===== config.mk =====
export PLATFORM = asap7
export DESIGN_NAME = otp_decryptor
export DESIGN_NICKNAME = d
export VERILOG_FILES = /design/src/rtl/otp_decryptor.sv
export SDC_FILE = /design/constraint.sdc
export NUM_CORES = 1
export LEC_CHECK = 0
export ABC_AREA = 1
export BUFFER_PORTS_ARGS = -buffer_cell BUFx4_ASAP7_75t_R
export CORE_MARGIN = 1
export CORE_UTILIZATION = 28
export CORNER = BC
export CTS_BUF_LIST = BUFx4_ASAP7_75t_R
export DETAILED_ROUTE_END_ITERATION = 10
export REMOVE_ABC_BUFFERS = 1
export SYNTH_ARGS = -nofsm -noshare
export SYNTH_HDL_FRONTEND = slang
export SYNTH_SLANG_ARGS = --single-unit

===== constraint.sdc =====
# times in ps, capacitances in fF
create_clock -name clk -period 240 [get_ports clk]
set_input_delay 24 -clock clk [delete_from_list [all_inputs] [get_ports clk]]
set_output_delay 24 -clock clk [all_outputs]
set_load 2 [all_outputs]

===== src/rtl/otp_decryptor.sv =====
// otp_decryptor: receive side of the one-time-pad link.
// It regenerates the sender's LFSR pad stream from a shared seed and keeps the
// last eight pads in a ring. Each tagged ciphertext byte is XORed with its
// matching pad. A tag that does not match the expected ring slot means the pad
// streams have drifted apart. The block then stops accepting bytes until a
// resync pulse refills the ring from the seed.
// Optional build macro OTP_ERRCNT_EN adds the err_count output, which is a
// saturating count of mismatched tags. Only rst clears it.
module otp_decryptor #(
    parameter logic [7:0] SEED  = 8'h01,
    parameter int         DEPTH = 8
) (
    input  logic       clk,
    input  logic       rst,
    input  logic [7:0] in_data,
    input  logic [2:0] in_tag,
    input  logic       in_valid,
    output logic       in_ready,
    output logic [7:0] out_data,
    output logic       out_valid,
    input  logic       out_ready,
    input  logic       resync,
    output logic       err,
    output logic       busy
`ifdef OTP_ERRCNT_EN
    ,
    output logic [7:0] err_count
`endif
);

    typedef enum logic [1:0] {
        FILL = 2'd0,
        RUN  = 2'd1,
        ERR  = 2'd2
    } state_t;

    localparam logic [2:0] LAST_SLOT = 3'(DEPTH - 1);

    state_t     state;
    logic [7:0] lfsr;
    logic [7:0] lfsr_next;
    logic [2:0] fill_ptr;
    logic [2:0] exp_ptr;
    logic [2:0] tag_slot;
    logic [7:0] ring [DEPTH];
    logic       accept;
    logic       tag_ok;
    logic       drain;

    // The sender's tag is its post-increment count, so the slot it used is one behind.
    assign tag_slot  = in_tag - 3'd1;
    assign tag_ok    = (tag_slot == exp_ptr);
    assign lfsr_next = {lfsr[6:0], lfsr[7] ^ lfsr[5] ^ lfsr[4] ^ lfsr[3]};

    // The output register can take a new byte in the same cycle it drains.
    // A resync in the same cycle blocks the handshake.
    assign in_ready = (state == RUN) && !resync && (!out_valid || out_ready);
    assign accept   = in_valid && in_ready;
    assign drain    = out_valid && out_ready;
    assign busy     = (state == FILL);

    // Main controller: ring fill, decryption, tag checking and resynchronisation.
    always_ff @(posedge clk) begin
        if (rst) begin
            state     <= FILL;
            lfsr      <= SEED;
            fill_ptr  <= 3'd0;
            exp_ptr   <= 3'd0;
            out_data  <= 8'h00;
            out_valid <= 1'b0;
            err       <= 1'b0;
            for (int i = 0; i < DEPTH; i++) begin
                ring[i] <= 8'h00;
            end
        end else if (resync) begin
            state     <= FILL;
            lfsr      <= SEED;
            fill_ptr  <= 3'd0;
            exp_ptr   <= 3'd0;
            err       <= 1'b0;
            out_valid <= 1'b0;
        end else begin
            case (state)
                FILL: begin
                    ring[fill_ptr] <= lfsr;
                    lfsr           <= lfsr_next;
                    fill_ptr       <= fill_ptr + 3'd1;
                    if (fill_ptr == LAST_SLOT) begin
                        state <= RUN;
                    end
                    if (drain) begin
                        out_valid <= 1'b0;
                    end
                end
                RUN: begin
                    if (accept && tag_ok) begin
                        out_data      <= in_data ^ ring[exp_ptr];
                        out_valid     <= 1'b1;
                        ring[exp_ptr] <= lfsr;
                        lfsr          <= lfsr_next;
                        exp_ptr       <= exp_ptr + 3'd1;
                    end else begin
                        if (drain) begin
                            out_valid <= 1'b0;
                        end
                        if (accept) begin
                            err   <= 1'b1;
                            state <= ERR;
                        end
                    end
                end
                ERR: begin
                    if (drain) begin
                        out_valid <= 1'b0;
                    end
                end
                default: begin
                    state <= FILL;
                end
            endcase
        end
    end

`ifdef OTP_ERRCNT_EN
    // Count the mismatched tags and saturate at 0xFF. A resync leaves this history intact.
    always_ff @(posedge clk) begin
        if (rst) begin
            err_count <= 8'h00;
        end else if (state == RUN && accept && !tag_ok && err_count != 8'hFF) begin
            err_count <= err_count + 8'd1;
        end
    end
`endif

endmodule


### Word-level counts from Yosys, hierarchy flattened

Memory sizes are Yosys's and may differ from the RTL's. A register that Yosys moved wholly into a read port is not among the register bits.
Cells that the tools add are included.

* memories: 1
* bits in registers: 26
* bits in writable memories: 64

Memories
* ring: depth 8, width 8, read ports 1, clocked after memory_dff 1, write ports 8, RTL line 45 `logic [7:0] ring [DEPTH];`

* mux-type cells: 28
* equality and inequality tests: 8
* reduce and logical (&&, ||, !) cells: 20
* bitwise gates (word level): 7
* $add $sub $neg: 3

Operators with widths (count)
* 2-to-1 mux 8 bit: 3
* one-hot mux 8 bit (2 select lines): 1
* OR reduction 8 bit: 2
* 2-to-1 mux 1 bit: 15
* 2-to-1 mux 3 bit: 4
* bitwise XOR 8 bit: 1
* adder 3 x 1 -> 3 bit, second input constant: 2
* 2-to-1 mux 2 bit: 3
* one-hot mux 2 bit (3 select lines): 1
* AND reduction 3 bit: 2
* logical AND 1 bit: 5
* inequality test 2 x 1 -> 1 bit, second input constant: 2
* inequality test 2 bit, second input constant: 2
* AND reduction 2 bit: 2
* AND reduction 4 bit: 1
* nonzero test 2 bit: 2
* OR reduction 2 bit: 2
* == test 3 bit: 1
* == test 3 bit, second input constant: 1
* NOT 1 bit: 3
* subtractor 3 x 1 -> 3 bit, second input constant: 1
* bitwise XOR 1 bit: 3
* == test 2 x 1 -> 1 bit, second input constant: 1
* == test 2 bit, second input constant: 1
* other kinds (4): 5

### Longest topological paths before layout

Gate-level depths: netlist of the first run.

* depth in word-level cells: 12
* gate-level depth with buffers: 12

### Least setup slack after synthesis of the first run

Ideal clock, no wire load.

* path kind: reg-to-reg
* start: register exp_ptr[2]
* end: memory ring[2][4]
* period minus slack after synthesis: 243.1 ps
* data required time: 228.2 ps
* setup slack: -3.1 ps
* data arrival time: 231.3 ps
* stages on the path, launching flop included: 11
* buffers on the path: 2
* cells stage by stage: DFFHQNx1 XOR2x2 XNOR2x2 NAND3x1 BUFx6f OAI21x1 NAND2x2 NOR2x2 BUFx12f NAND3x1 OAI21x1

RTL lines
* start, declared: RTL line 43 `logic [2:0] exp_ptr;`
* start signal, assigned: RTL line 101 `exp_ptr <= exp_ptr + 3'd1;`
* end, declared: RTL line 45

==> results of run 1 <==
worst paths after layout:
check | to | depth (start not counted) | slack [ps] | start
worst max-delay path | ring[4][1] | 10 | -0.7 | exp_ptr[1]
worst min-delay path | fill_ptr[2] | 3 | 6 | resync
worst max register to register | ring[4][1] | 10 | -0.7 | exp_ptr[1]
worst min register to register | ring[1][4] | 1 | 34 | ring[1][4]
cell usage in the layout (no fill, tap or decap), drive strengths merged:
cell type  instances
OAI21             80
NAND3             71
AO21              74
NAND2             23
AND3               6
NOR3               4
OA21               7
AOI21             17
BUF               92
OR2                1
XNOR2              3
AO32               8
OA211              7
AND2               8
CKINVDC            2
DFFHQN            93
INV               43
NOR2              18
XOR2              13
AOI221             1
power by group through the flow:
stage | Clock, µW | Combinational [µW] | Sequential [µW]
6_report | 328 | 107 | 586
5_1_grt | 349 | 111 | 586
4_1_cts | 332 | 103 | 586
3_5_place_dp | 0 | 99.2 | 610
3_3_place_gp | 0 | 98.5 | 610
2_1_floorplan | 0 | 63.9 | 610
logic make-up after synthesis:
family / Yosys count / synth area share, %
flip-flops: 93 / 36.9
AO/OA/AOI/OAI: 194 / 27.8
buffers and inverters: 69 / 7.44
AND/OR/NAND/NOR: 131 / 24.3
XOR/XNOR: 16 / 3.49
state kept, by name (all words and copies together) (netlist names), named ones only:
signal,flops
lfsr,8
out_valid,1
exp_ptr,3
ring,64
out_data,8
state,2
fill_ptr,3
err,1
routing by layer:
| metal | up-vias | share of wire [%] | wire length, µm | track usage [%] |
|---|---|---|---|---|
| M1 | 1861 | - | - | - |
| M2 | 2623 | 41 | 581 | 12.6 |
| M3 | 198 | 50 | 717 | 10.9 |
| M4 | 27 | 6.9 | 99 | 0.945 |
| M5 | 0 | 2.2 | 31 | 1.61 |
| M6 | 0 | 0 | 0 | 0 |
| M7 | - | 0 | 0 | 0 |
critical path, cell delays in order, from the launching register on:
cell	delay, ps
DFFHQNx1	47
XOR2x2	31
NAND2x1	8
NAND2x1	15
NOR3x2	21
BUFx3	21
AOI21x1	13
NOR3x2	18
BUFx10	24
NAND3x1	20
OAI21x1	11
final cells by class:
cell class              instances  area, µm²  share of cell area [%]
repair buffers                 83       8.86                    10.4
well taps                     118       3.44                    4.04
inverters                      38       1.84                    2.15
clock inverters                 7       1.02                    1.20
flip-flops and latches         93       27.1                    31.8
multi-input cells             341       42.1                    49.3
clock buffers                   9      0.919                    1.08
timing repair:
item / CTS / global route
hold endpoints to repair: 9 / 0
setup buffers: 1 / 2
gates resized for setup: 2 / 13
pin swaps: 5 / 8
endpoints found under the setup margin: 62 / 64
hold buffers: 9 / 0
stage by stage:
step	instance area (µm²)	setup slack [ps]
final	85.3	-0.711
after global routing	85.3	-8.88
after CTS	83.8	-1.06
after detailed placement	81.0	-7.17
after global placement	81.0	-2.68
after floorplan	69.9	-140
==> results.tsv, run 1 <==
metric	value	unit
antenna-diode-count	0	
path_class	register to register	
final_layout_size_suffix_gt1_share	30.3	%
clock_sinks	93	
overflow	0	
die_area	331	µm²
period_minus_slack	241	ps
setup_violations	16	
dp_hpwl	1050	µm
critPathRequiredTime	289	ps
min_period_over_period	100	%
final_util	33.2	%
drc	0	
violations	negative setup slack	
grt_pass1_wl	2250	µm
worstMarginPinSlew	89.1	ps
cp-end-kind	register	
holdWs	5.59	ps
first_pass_iters	4	
viasPerCell	6.83	
wl_per_cell	2.08	µm
start_util	28.6	%
yosys.area.top_type_share	36.9	%
gp_congestion	0.564	
sw_frac_of_total	28.0	%
ys.warnings.count	1	
fmax	4150	MHz
die_w	18.2	µm
layout.nets	582	
switchingPower	286	µW
placedCellCount	661	
relSlewSlack	72.2	%
grt_max_degree	31	
fp-row-count	59	
status	finished, violations left	
fin_worst_skew	4.13	ps
drt_iter0_markers	96	
pwr-share-clk	32.1	%
crit_arrival	289	ps
p_leak	0.0556	µW
syn_area_per_cell	0.146	µm²
rsz0062_at_grt	yes	
syn-cell-area	73.5	µm²
hp-class	input pin to register	
cts_buffers	9	
htree_num_levels	3	
start_kind	register	
p_int	736	µW
yosysUniqueCellTypes	28	
io_pins	28	
stdcell_count	689	
portBuffers	27	
powerDensity	12000	nW/µm²
layout_setup_ws	-0.711	ps
power_frac_comb	10.5	%
cap_violations	0	
p_seq_share	57.4	%
clockBufferDepth	2	
synth_seq_cells	93	
cts_tree	built	
ys_top_cells_by_count	DFFHQNx1 (93), OAI21x1 (80), AO21x1 (74), NAND3x1 (71), INVx1 (28)	
finalHoldViolCount	0	
vias	4709	
synth_top_area_cell	DFFHQNx1	
clock_latency	50	ps
dieHeight	18.2	µm
fillers	1105	
ir_worst_vdd	5090	µV
worst-path-max-fanout	16	
synthArstFlopShare	0	%
ys_seq_area_share	36.9	%
wl	1430	µm
design_power_total	1020	µW
synth_top_flop_cell	DFFHQNx1	
synthTopCellsByArea	DFFHQNx1 (37%), NAND3x1 (15%), OAI21x1 (13%)	
antenna_left	0	
tns	-4.53	ps
grt_usage	5.36	%
yosysMostFrequentCell	DFFHQNx1	
clk_pin_slew	22	ps
grt_pass1_vias	4472	
area.growth.synth_to_final	16.0	%
timing.final.max_slew_violations	0	
clockRootBuffer	BUFx4	
postSynthCellCount	503	
coreArea	257	µm²
Power figures use the tool's default switching activity.
==> run 2, diff against run 1 <==
--- a/config.mk
+++ b/config.mk
@@ -10,7 +10,7 @@
 export CORE_MARGIN = 1
 export CORE_UTILIZATION = 28
 export CORNER = BC
-export CTS_BUF_LIST = BUFx4_ASAP7_75t_R
+export CTS_BUF_LIST = BUFx4_ASAP7_75t_R BUFx8_ASAP7_75t_R
 export DETAILED_ROUTE_END_ITERATION = 10
 export REMOVE_ABC_BUFFERS = 1
 export SYNTH_ARGS = -nofsm -noshare
==> results.tsv, run 2 (synthesized netlist as in run 1, its figures left out) <==
metric	value	unit	change
start_util	28.6	%	unchanged
path_class	register to register		unchanged
final_layout_size_suffix_gt1_share	30.3	%	unchanged
fp-row-count	59		unchanged
fin_worst_skew	3.79	ps	was 4.13 ps
min_period_over_period	100	%	about the same
clock_latency	50	ps	about the same
final-seq-area	27.1	µm²	unchanged
final_util	33.2	%	about the same
fmax	4150	MHz	about the same
gp_congestion	0.564		unchanged
finalHoldViolCount	0		unchanged
fillers	1103		was 1105
grt_pass1_wl	2250	µm	unchanged
p_leak	0.0557	µW	was 0.0556 µW
status	finished, violations left		unchanged
start_kind	register		unchanged
htree_num_levels	3		unchanged
dp_hpwl	1050	µm	unchanged
antenna-diode-count	0		unchanged
violations	negative setup slack		unchanged
tns	-8.64	ps	was -4.53 ps
wl_m3	720	µm	was 717 µm
hp-class	input pin to register		unchanged
wl	1420	µm	was 1430 µm
clockRootBuffer	BUFx4		unchanged
clockBufferDepth	2		unchanged
wl_per_cell	2.07	µm	was 2.08 µm
crit_path_cell_trace	XOR2x2 > NAND2x1 > NAND2x1 > NOR3x2 > NAND3x1 > AOI21x1 > BUFx6f > NAND3x1 > OAI21x1		was XOR2x2 > NAND2x1 > NAND2x1 > NOR3x2 > BUFx3 > AOI21x1 > NOR3x2 > BUFx10 > NAND3x1 > OAI21x1
max_stage_delay	47	ps	about the same
timing.final.max_slew_violations	0		unchanged
setup_violations	15		was 16
rsz0062_at_grt	yes		unchanged
die_area	331	µm²	unchanged
antenna_left	0		unchanged
first_pass_iters	4		unchanged
clock_sinks	93		unchanged
dieHeight	18.2	µm	unchanged
cp.buffers_inverters	1		was 2
overflow	0		unchanged
vias	4683		was 4709
viasPerCell	6.80		was 6.83
cap_violations	0		unchanged
layout.nets	582		unchanged
biggestRegsByFlops	ring: 64 flops, lfsr: 8 flops, out_data: 8 flops		unchanged
io_pins	28		unchanged
drc	0		unchanged
period_minus_slack	241	ps	about the same
critPathSlowestCell	DFFHQNx1		unchanged
largest_register_ffs	64		unchanged
m4_length	95	µm	was 99 µm
multi_input_area	42.1	µm²	unchanged
grt_pass1_vias	4477		was 4472
cp-end-kind	register		unchanged
die_w	18.2	µm	unchanged
clk_pin_slew	22	ps	about the same
wl_m2	576	µm	was 581 µm
layout_setup_ws	-1.19	ps	was -0.711 ps
relSlewSlack	72.1	%	was 72.2%
worst-path-max-fanout	19		was 16
grt_max_degree	31		unchanged
powerDensity	12200	nW/µm²	was 12000 nW/µm²
grt_usage	5.36	%	about the same
crit_family	simple AND/OR/NAND/NOR gates		unchanged
layout_common_cells	DFFHQNx1 (93), OAI21x1 (80), AO21x1 (74), NAND3x1 (64), BUFx4 (36)		unchanged
drt_iter0_markers	92		was 96
regMostFlops	ring		unchanged
ir_worst_vdd	5070	µV	was 5090 µV
crit_arrival	290	ps	was 289 ps
final_common_cell	DFFHQNx1		unchanged
critPathRequiredTime	289	ps	about the same
cts_buffers	9		unchanged
coreArea	257	µm²	unchanged
area.growth.synth_to_final	16.2	%	was 16.0%
pre_cts_ws	-7.17	ps	unchanged
cts_tree	built		unchanged
worstMarginPinSlew	89.2	ps	was 89.1 ps
portBuffers	27		unchanged
==> run 2: cell count changes in the layout (fill, tap and decap cells not counted), sizes merged <==
cell / before / now
BUF: 92 / 93
INV: 43 / 42
==> run 2: final cells by class <==
type | instances | share of cell area (%)
multi-input cells | 341 | 49.3
clock inverters | 6 | 1.13
repair buffers | 83 | 10.4
inverters | 38 | 2.15
well taps | 118 | 4.03
flip-flops and latches | 93 | 31.8
clock buffers | 10 | 1.28
==> run 2: final timing paths <==
path | from | to | slack [ps] | cells past startpoint
worst max-delay path | exp_ptr[1] | ring[1][1] | -1 | 9
worst max register to register | exp_ptr[1] | ring[1][1] | -1 | 9
worst min register to register | ring[1][4] | ring[1][4] | 34 | 1
worst min-delay path | resync | fill_ptr[2] | 6 | 3
==> run 2: power breakdown <==
| part | switching (µW) | total, µW | internal (µW) |
|---|---|---|---|
| Clock | 218 | 345 | 126 |
| Combinational | 63.3 | 107 | 43.8 |
| Sequential | 2.94 | 586 | 583 |
| Total | 285 | 1040 | 753 |
==> run 2: repair_timing <==
item	in CTS	in global routing
setup endpoints to repair	62	64
gates cloned	0	0
pin swaps	5	8
resized for setup	2	13
hold endpoints to repair	9	0
hold buffers	9	0
setup buffers	1	2
==> run 2: tightest hold or removal path, delay by kind of cell <==
kind | cells | cell delay, ps
buffers and inverters | 1 | 15
and+or+nand+nor | 2 | 30
==> run 2: per-stage QoR <==
| step | cell area [µm²] | instances | hold WS (ps) | power (µW) |
|---|---|---|---|---|
| 2_1_floorplan | 69.9 | 472 | 28.8 | 674 |
| 3_3_place_gp | 81.0 | 661 | 33.8 | 709 |
| 3_5_place_dp | 81.0 | 661 | 34.1 | 710 |
| 4_1_cts | 83.9 | 687 | 4.97 | 1040 |
| 6_report | 85.4 | 689 | 6.21 | 1040 |
| 5_1_grt | 85.4 | 689 | 4.15 | 1060 |
==> run 2: metal layers <==
metal | vias to the layer above | track usage (%) | part of all wire (%)
M1 | 1861 | - | -
M2 | 2605 | 12.6 | 40
M3 | 194 | 10.9 | 51
M4 | 23 | 0.945 | 6.7
M5 | 0 | 1.53 | 2.2
M6 | 0 | 0 | 0
M7 | - | 0 | 0
==> run 3, diff against run 2 <==
--- a/config.mk
+++ b/config.mk
@@ -7,6 +7,8 @@
 export LEC_CHECK = 0
 export ABC_AREA = 1
 export BUFFER_PORTS_ARGS = -buffer_cell BUFx4_ASAP7_75t_R
+export CAP_MARGIN = 20
+export CORE_ASPECT_RATIO = 1.5
 export CORE_MARGIN = 1
 export CORE_UTILIZATION = 28
 export CORNER = BC
==> results.tsv, run 3 (synthesized netlist as in run 1, its figures left out) <==
metric	value	unit	change
htree_num_levels	3		unchanged
final_common_cell	DFFHQNx1		unchanged
violations	negative setup slack		unchanged
fp-row-count	73		was 59
layout.nets	588		was 582
clock_sinks	93		unchanged
start_kind	register		unchanged
finalHoldViolCount	0		unchanged
setup_violations	33		was 15
area.growth.synth_to_final	17.3	%	was 16.2%
dp_hpwl	1130	µm	was 1050 µm
grt_usage	5.60	%	was 5.36%
clock_latency	50	ps	about the same
cts_buffers	9		unchanged
start_util	28.3	%	was 28.6%
antenna-diode-count	0		unchanged
drt_iter0_markers	83		was 92
biggestRegsByFlops	ring: 64 flops, lfsr: 8 flops, out_data: 8 flops		unchanged
powerDensity	12000	nW/µm²	was 12200 nW/µm²
cap_violations	0		unchanged
die_w	15.2	µm	was 18.2 µm
worstMarginPinSlew	92.5	ps	was 89.2 ps
regMostFlops	ring		unchanged
wl_per_cell	2.06	µm	was 2.07 µm
clk_pin_slew	25	ps	was 22 ps
vias	4720		was 4683
final_util	33.2	%	about the same
drc	0		unchanged
critPathRequiredTime	280	ps	was 289 ps
overflow	0		unchanged
hp-class	input pin to register		unchanged
reg2reg_slack	-6	ps	was -1 ps
cts_tree	built		unchanged
worstRegToRegCells	11		was 9
min_from	rst		was resync
placedCellCount	687		was 661
wl	1490	µm	was 1420 µm
final_layout_size_suffix_gt1_share	30.3	%	about the same
grt_max_degree	31		unchanged
rsz0062_at_grt	yes		unchanged
grt_pass1_vias	4649		was 4477
tns	-111	ps	was -8.64 ps
p_leak	0.0558	µW	was 0.0557 µW
layout_setup_ws	-6.44	ps	was -1.19 ps
fillers	1177		was 1103
coreArea	260	µm²	was 257 µm²
first_pass_iters	4		unchanged
relSlewSlack	71.1	%	was 72.1%
r2r_end	ring[7][5]		was ring[1][1]
min_to	out_data[3]		was fill_ptr[2]
fin_worst_skew	3.87	ps	was 3.79 ps
die_area	333	µm²	was 331 µm²
hold_depth	3		unchanged
period_minus_slack	246	ps	was 241 ps
fmax	4060	MHz	was 4150 MHz
largest_register_ffs	64		unchanged
status	finished, violations left		unchanged
layout_common_cells	DFFHQNx1 (93), OAI21x1 (80), AO21x1 (74), NAND3x1 (69), BUFx4 (37)		was DFFHQNx1 (93), OAI21x1 (80), AO21x1 (74), NAND3x1 (64), BUFx4 (36)
clockBufferDepth	2		unchanged
path_class	register to register		unchanged
r2r_start	exp_ptr[1]		unchanged
stdcell_count	723		was 689
crit_arrival	287	ps	was 290 ps
dieHeight	21.8	µm	was 18.2 µm
portBuffers	27		unchanged
worst-path-max-fanout	8		was 19
viasPerCell	6.53		was 6.80
timing.final.max_slew_violations	0		unchanged
min_period_over_period	103	%	was 100%
clockRootBuffer	BUFx4		unchanged
cp-end-kind	register		unchanged
io_pins	28		unchanged
ir_worst_vdd	3160	µV	was 5070 µV
antenna_left	0		unchanged
grt_pass1_wl	2370	µm	was 2250 µm
gp_congestion	0.544		was 0.564
-- run 3: worst max path at each step --
stage / from / to / slack, ps / cells after the start
6_report: exp_ptr[1] / ring[7][5] / -6 / 11
4_1_cts: exp_ptr[1] / ring[3][4] / -0.7 / 11
2_1_floorplan: exp_ptr[2] / ring[1][0] / -140 / 8
3_3_place_gp: exp_ptr[1] / ring[3][5] / -7 / 9
3_5_place_dp: exp_ptr[1] / ring[3][4] / -11 / 9
5_1_grt: exp_ptr[1] / ring[5][5] / -14 / 11
-- run 3: stage by stage --
stage	hold slack (ps)	total power (µW)	setup slack [ps]	cell area, µm²
2_1_floorplan	28.8	674	-140	69.9
3_3_place_gp	33.9	707	-7.26	81.3
3_5_place_dp	34.2	708	-10.8	81.3
4_1_cts	4.66	1040	-0.666	85.2
5_1_grt	4.35	1060	-13.7	86.2
6_report	5.18	1040	-6.44	86.2
-- run 3: report_power, final --
part           internal [µW]  total, µW  switching, µW
clock network            118        340            222
registers                583        586           2.98
logic                   43.7        108           64.6
-- run 3: timing repair --
| action | 4_1_cts | 5_1_grt |
|---|---|---|
| pin swaps | 12 | 11 |
| hold buffers | 9 | 0 |
| gates resized for setup | 4 | 14 |
| setup buffers | 6 | 2 |
| hold endpoints to repair | 9 | 0 |
| setup endpoints to repair | 38 | 64 |
| cloned | 2 | 1 |
-- run 3: area by class of cell --
| type | count | area [µm²] | area share, % |
|---|---|---|---|
| flip-flops and latches | 93 | 27.1 | 31.5 |
| repair buffers | 88 | 9.24 | 10.7 |
| clock inverters | 6 | 0.962 | 1.12 |
| well taps | 146 | 4.26 | 4.94 |
| clock buffers | 10 | 1.02 | 1.18 |
| inverters | 38 | 1.84 | 2.13 |
| multi-input cells | 342 | 41.8 | 48.4 |
-- run 3: layer usage --
layer / track usage, % / share of wire, % / vias up / wire length, µm
M4: 1.55 / 5.6 / 24 / 83
M6: 0 / 0 / 0 / 0
M3: 12.8 / 57 / 154 / 846
M2: 11.3 / 36 / 2664 / 537
M1: - / - / 1878 / -
M5: 1.23 / 1.6 / 0 / 24
M7: 0 / 0 / - / 0
-- run 3: worst max-delay path: stages, from the launching register on --
cell and delay (ps):
DFFHQNx1 47, XOR2x2 32, NOR2x1 10, NOR2x1 13, NAND3x1 10, BUFx6f 17, OAI21x1 16, AOI21x1 30
INVx4 14, OAI21x1 10, BUFx6f 18, OAI21x1 12
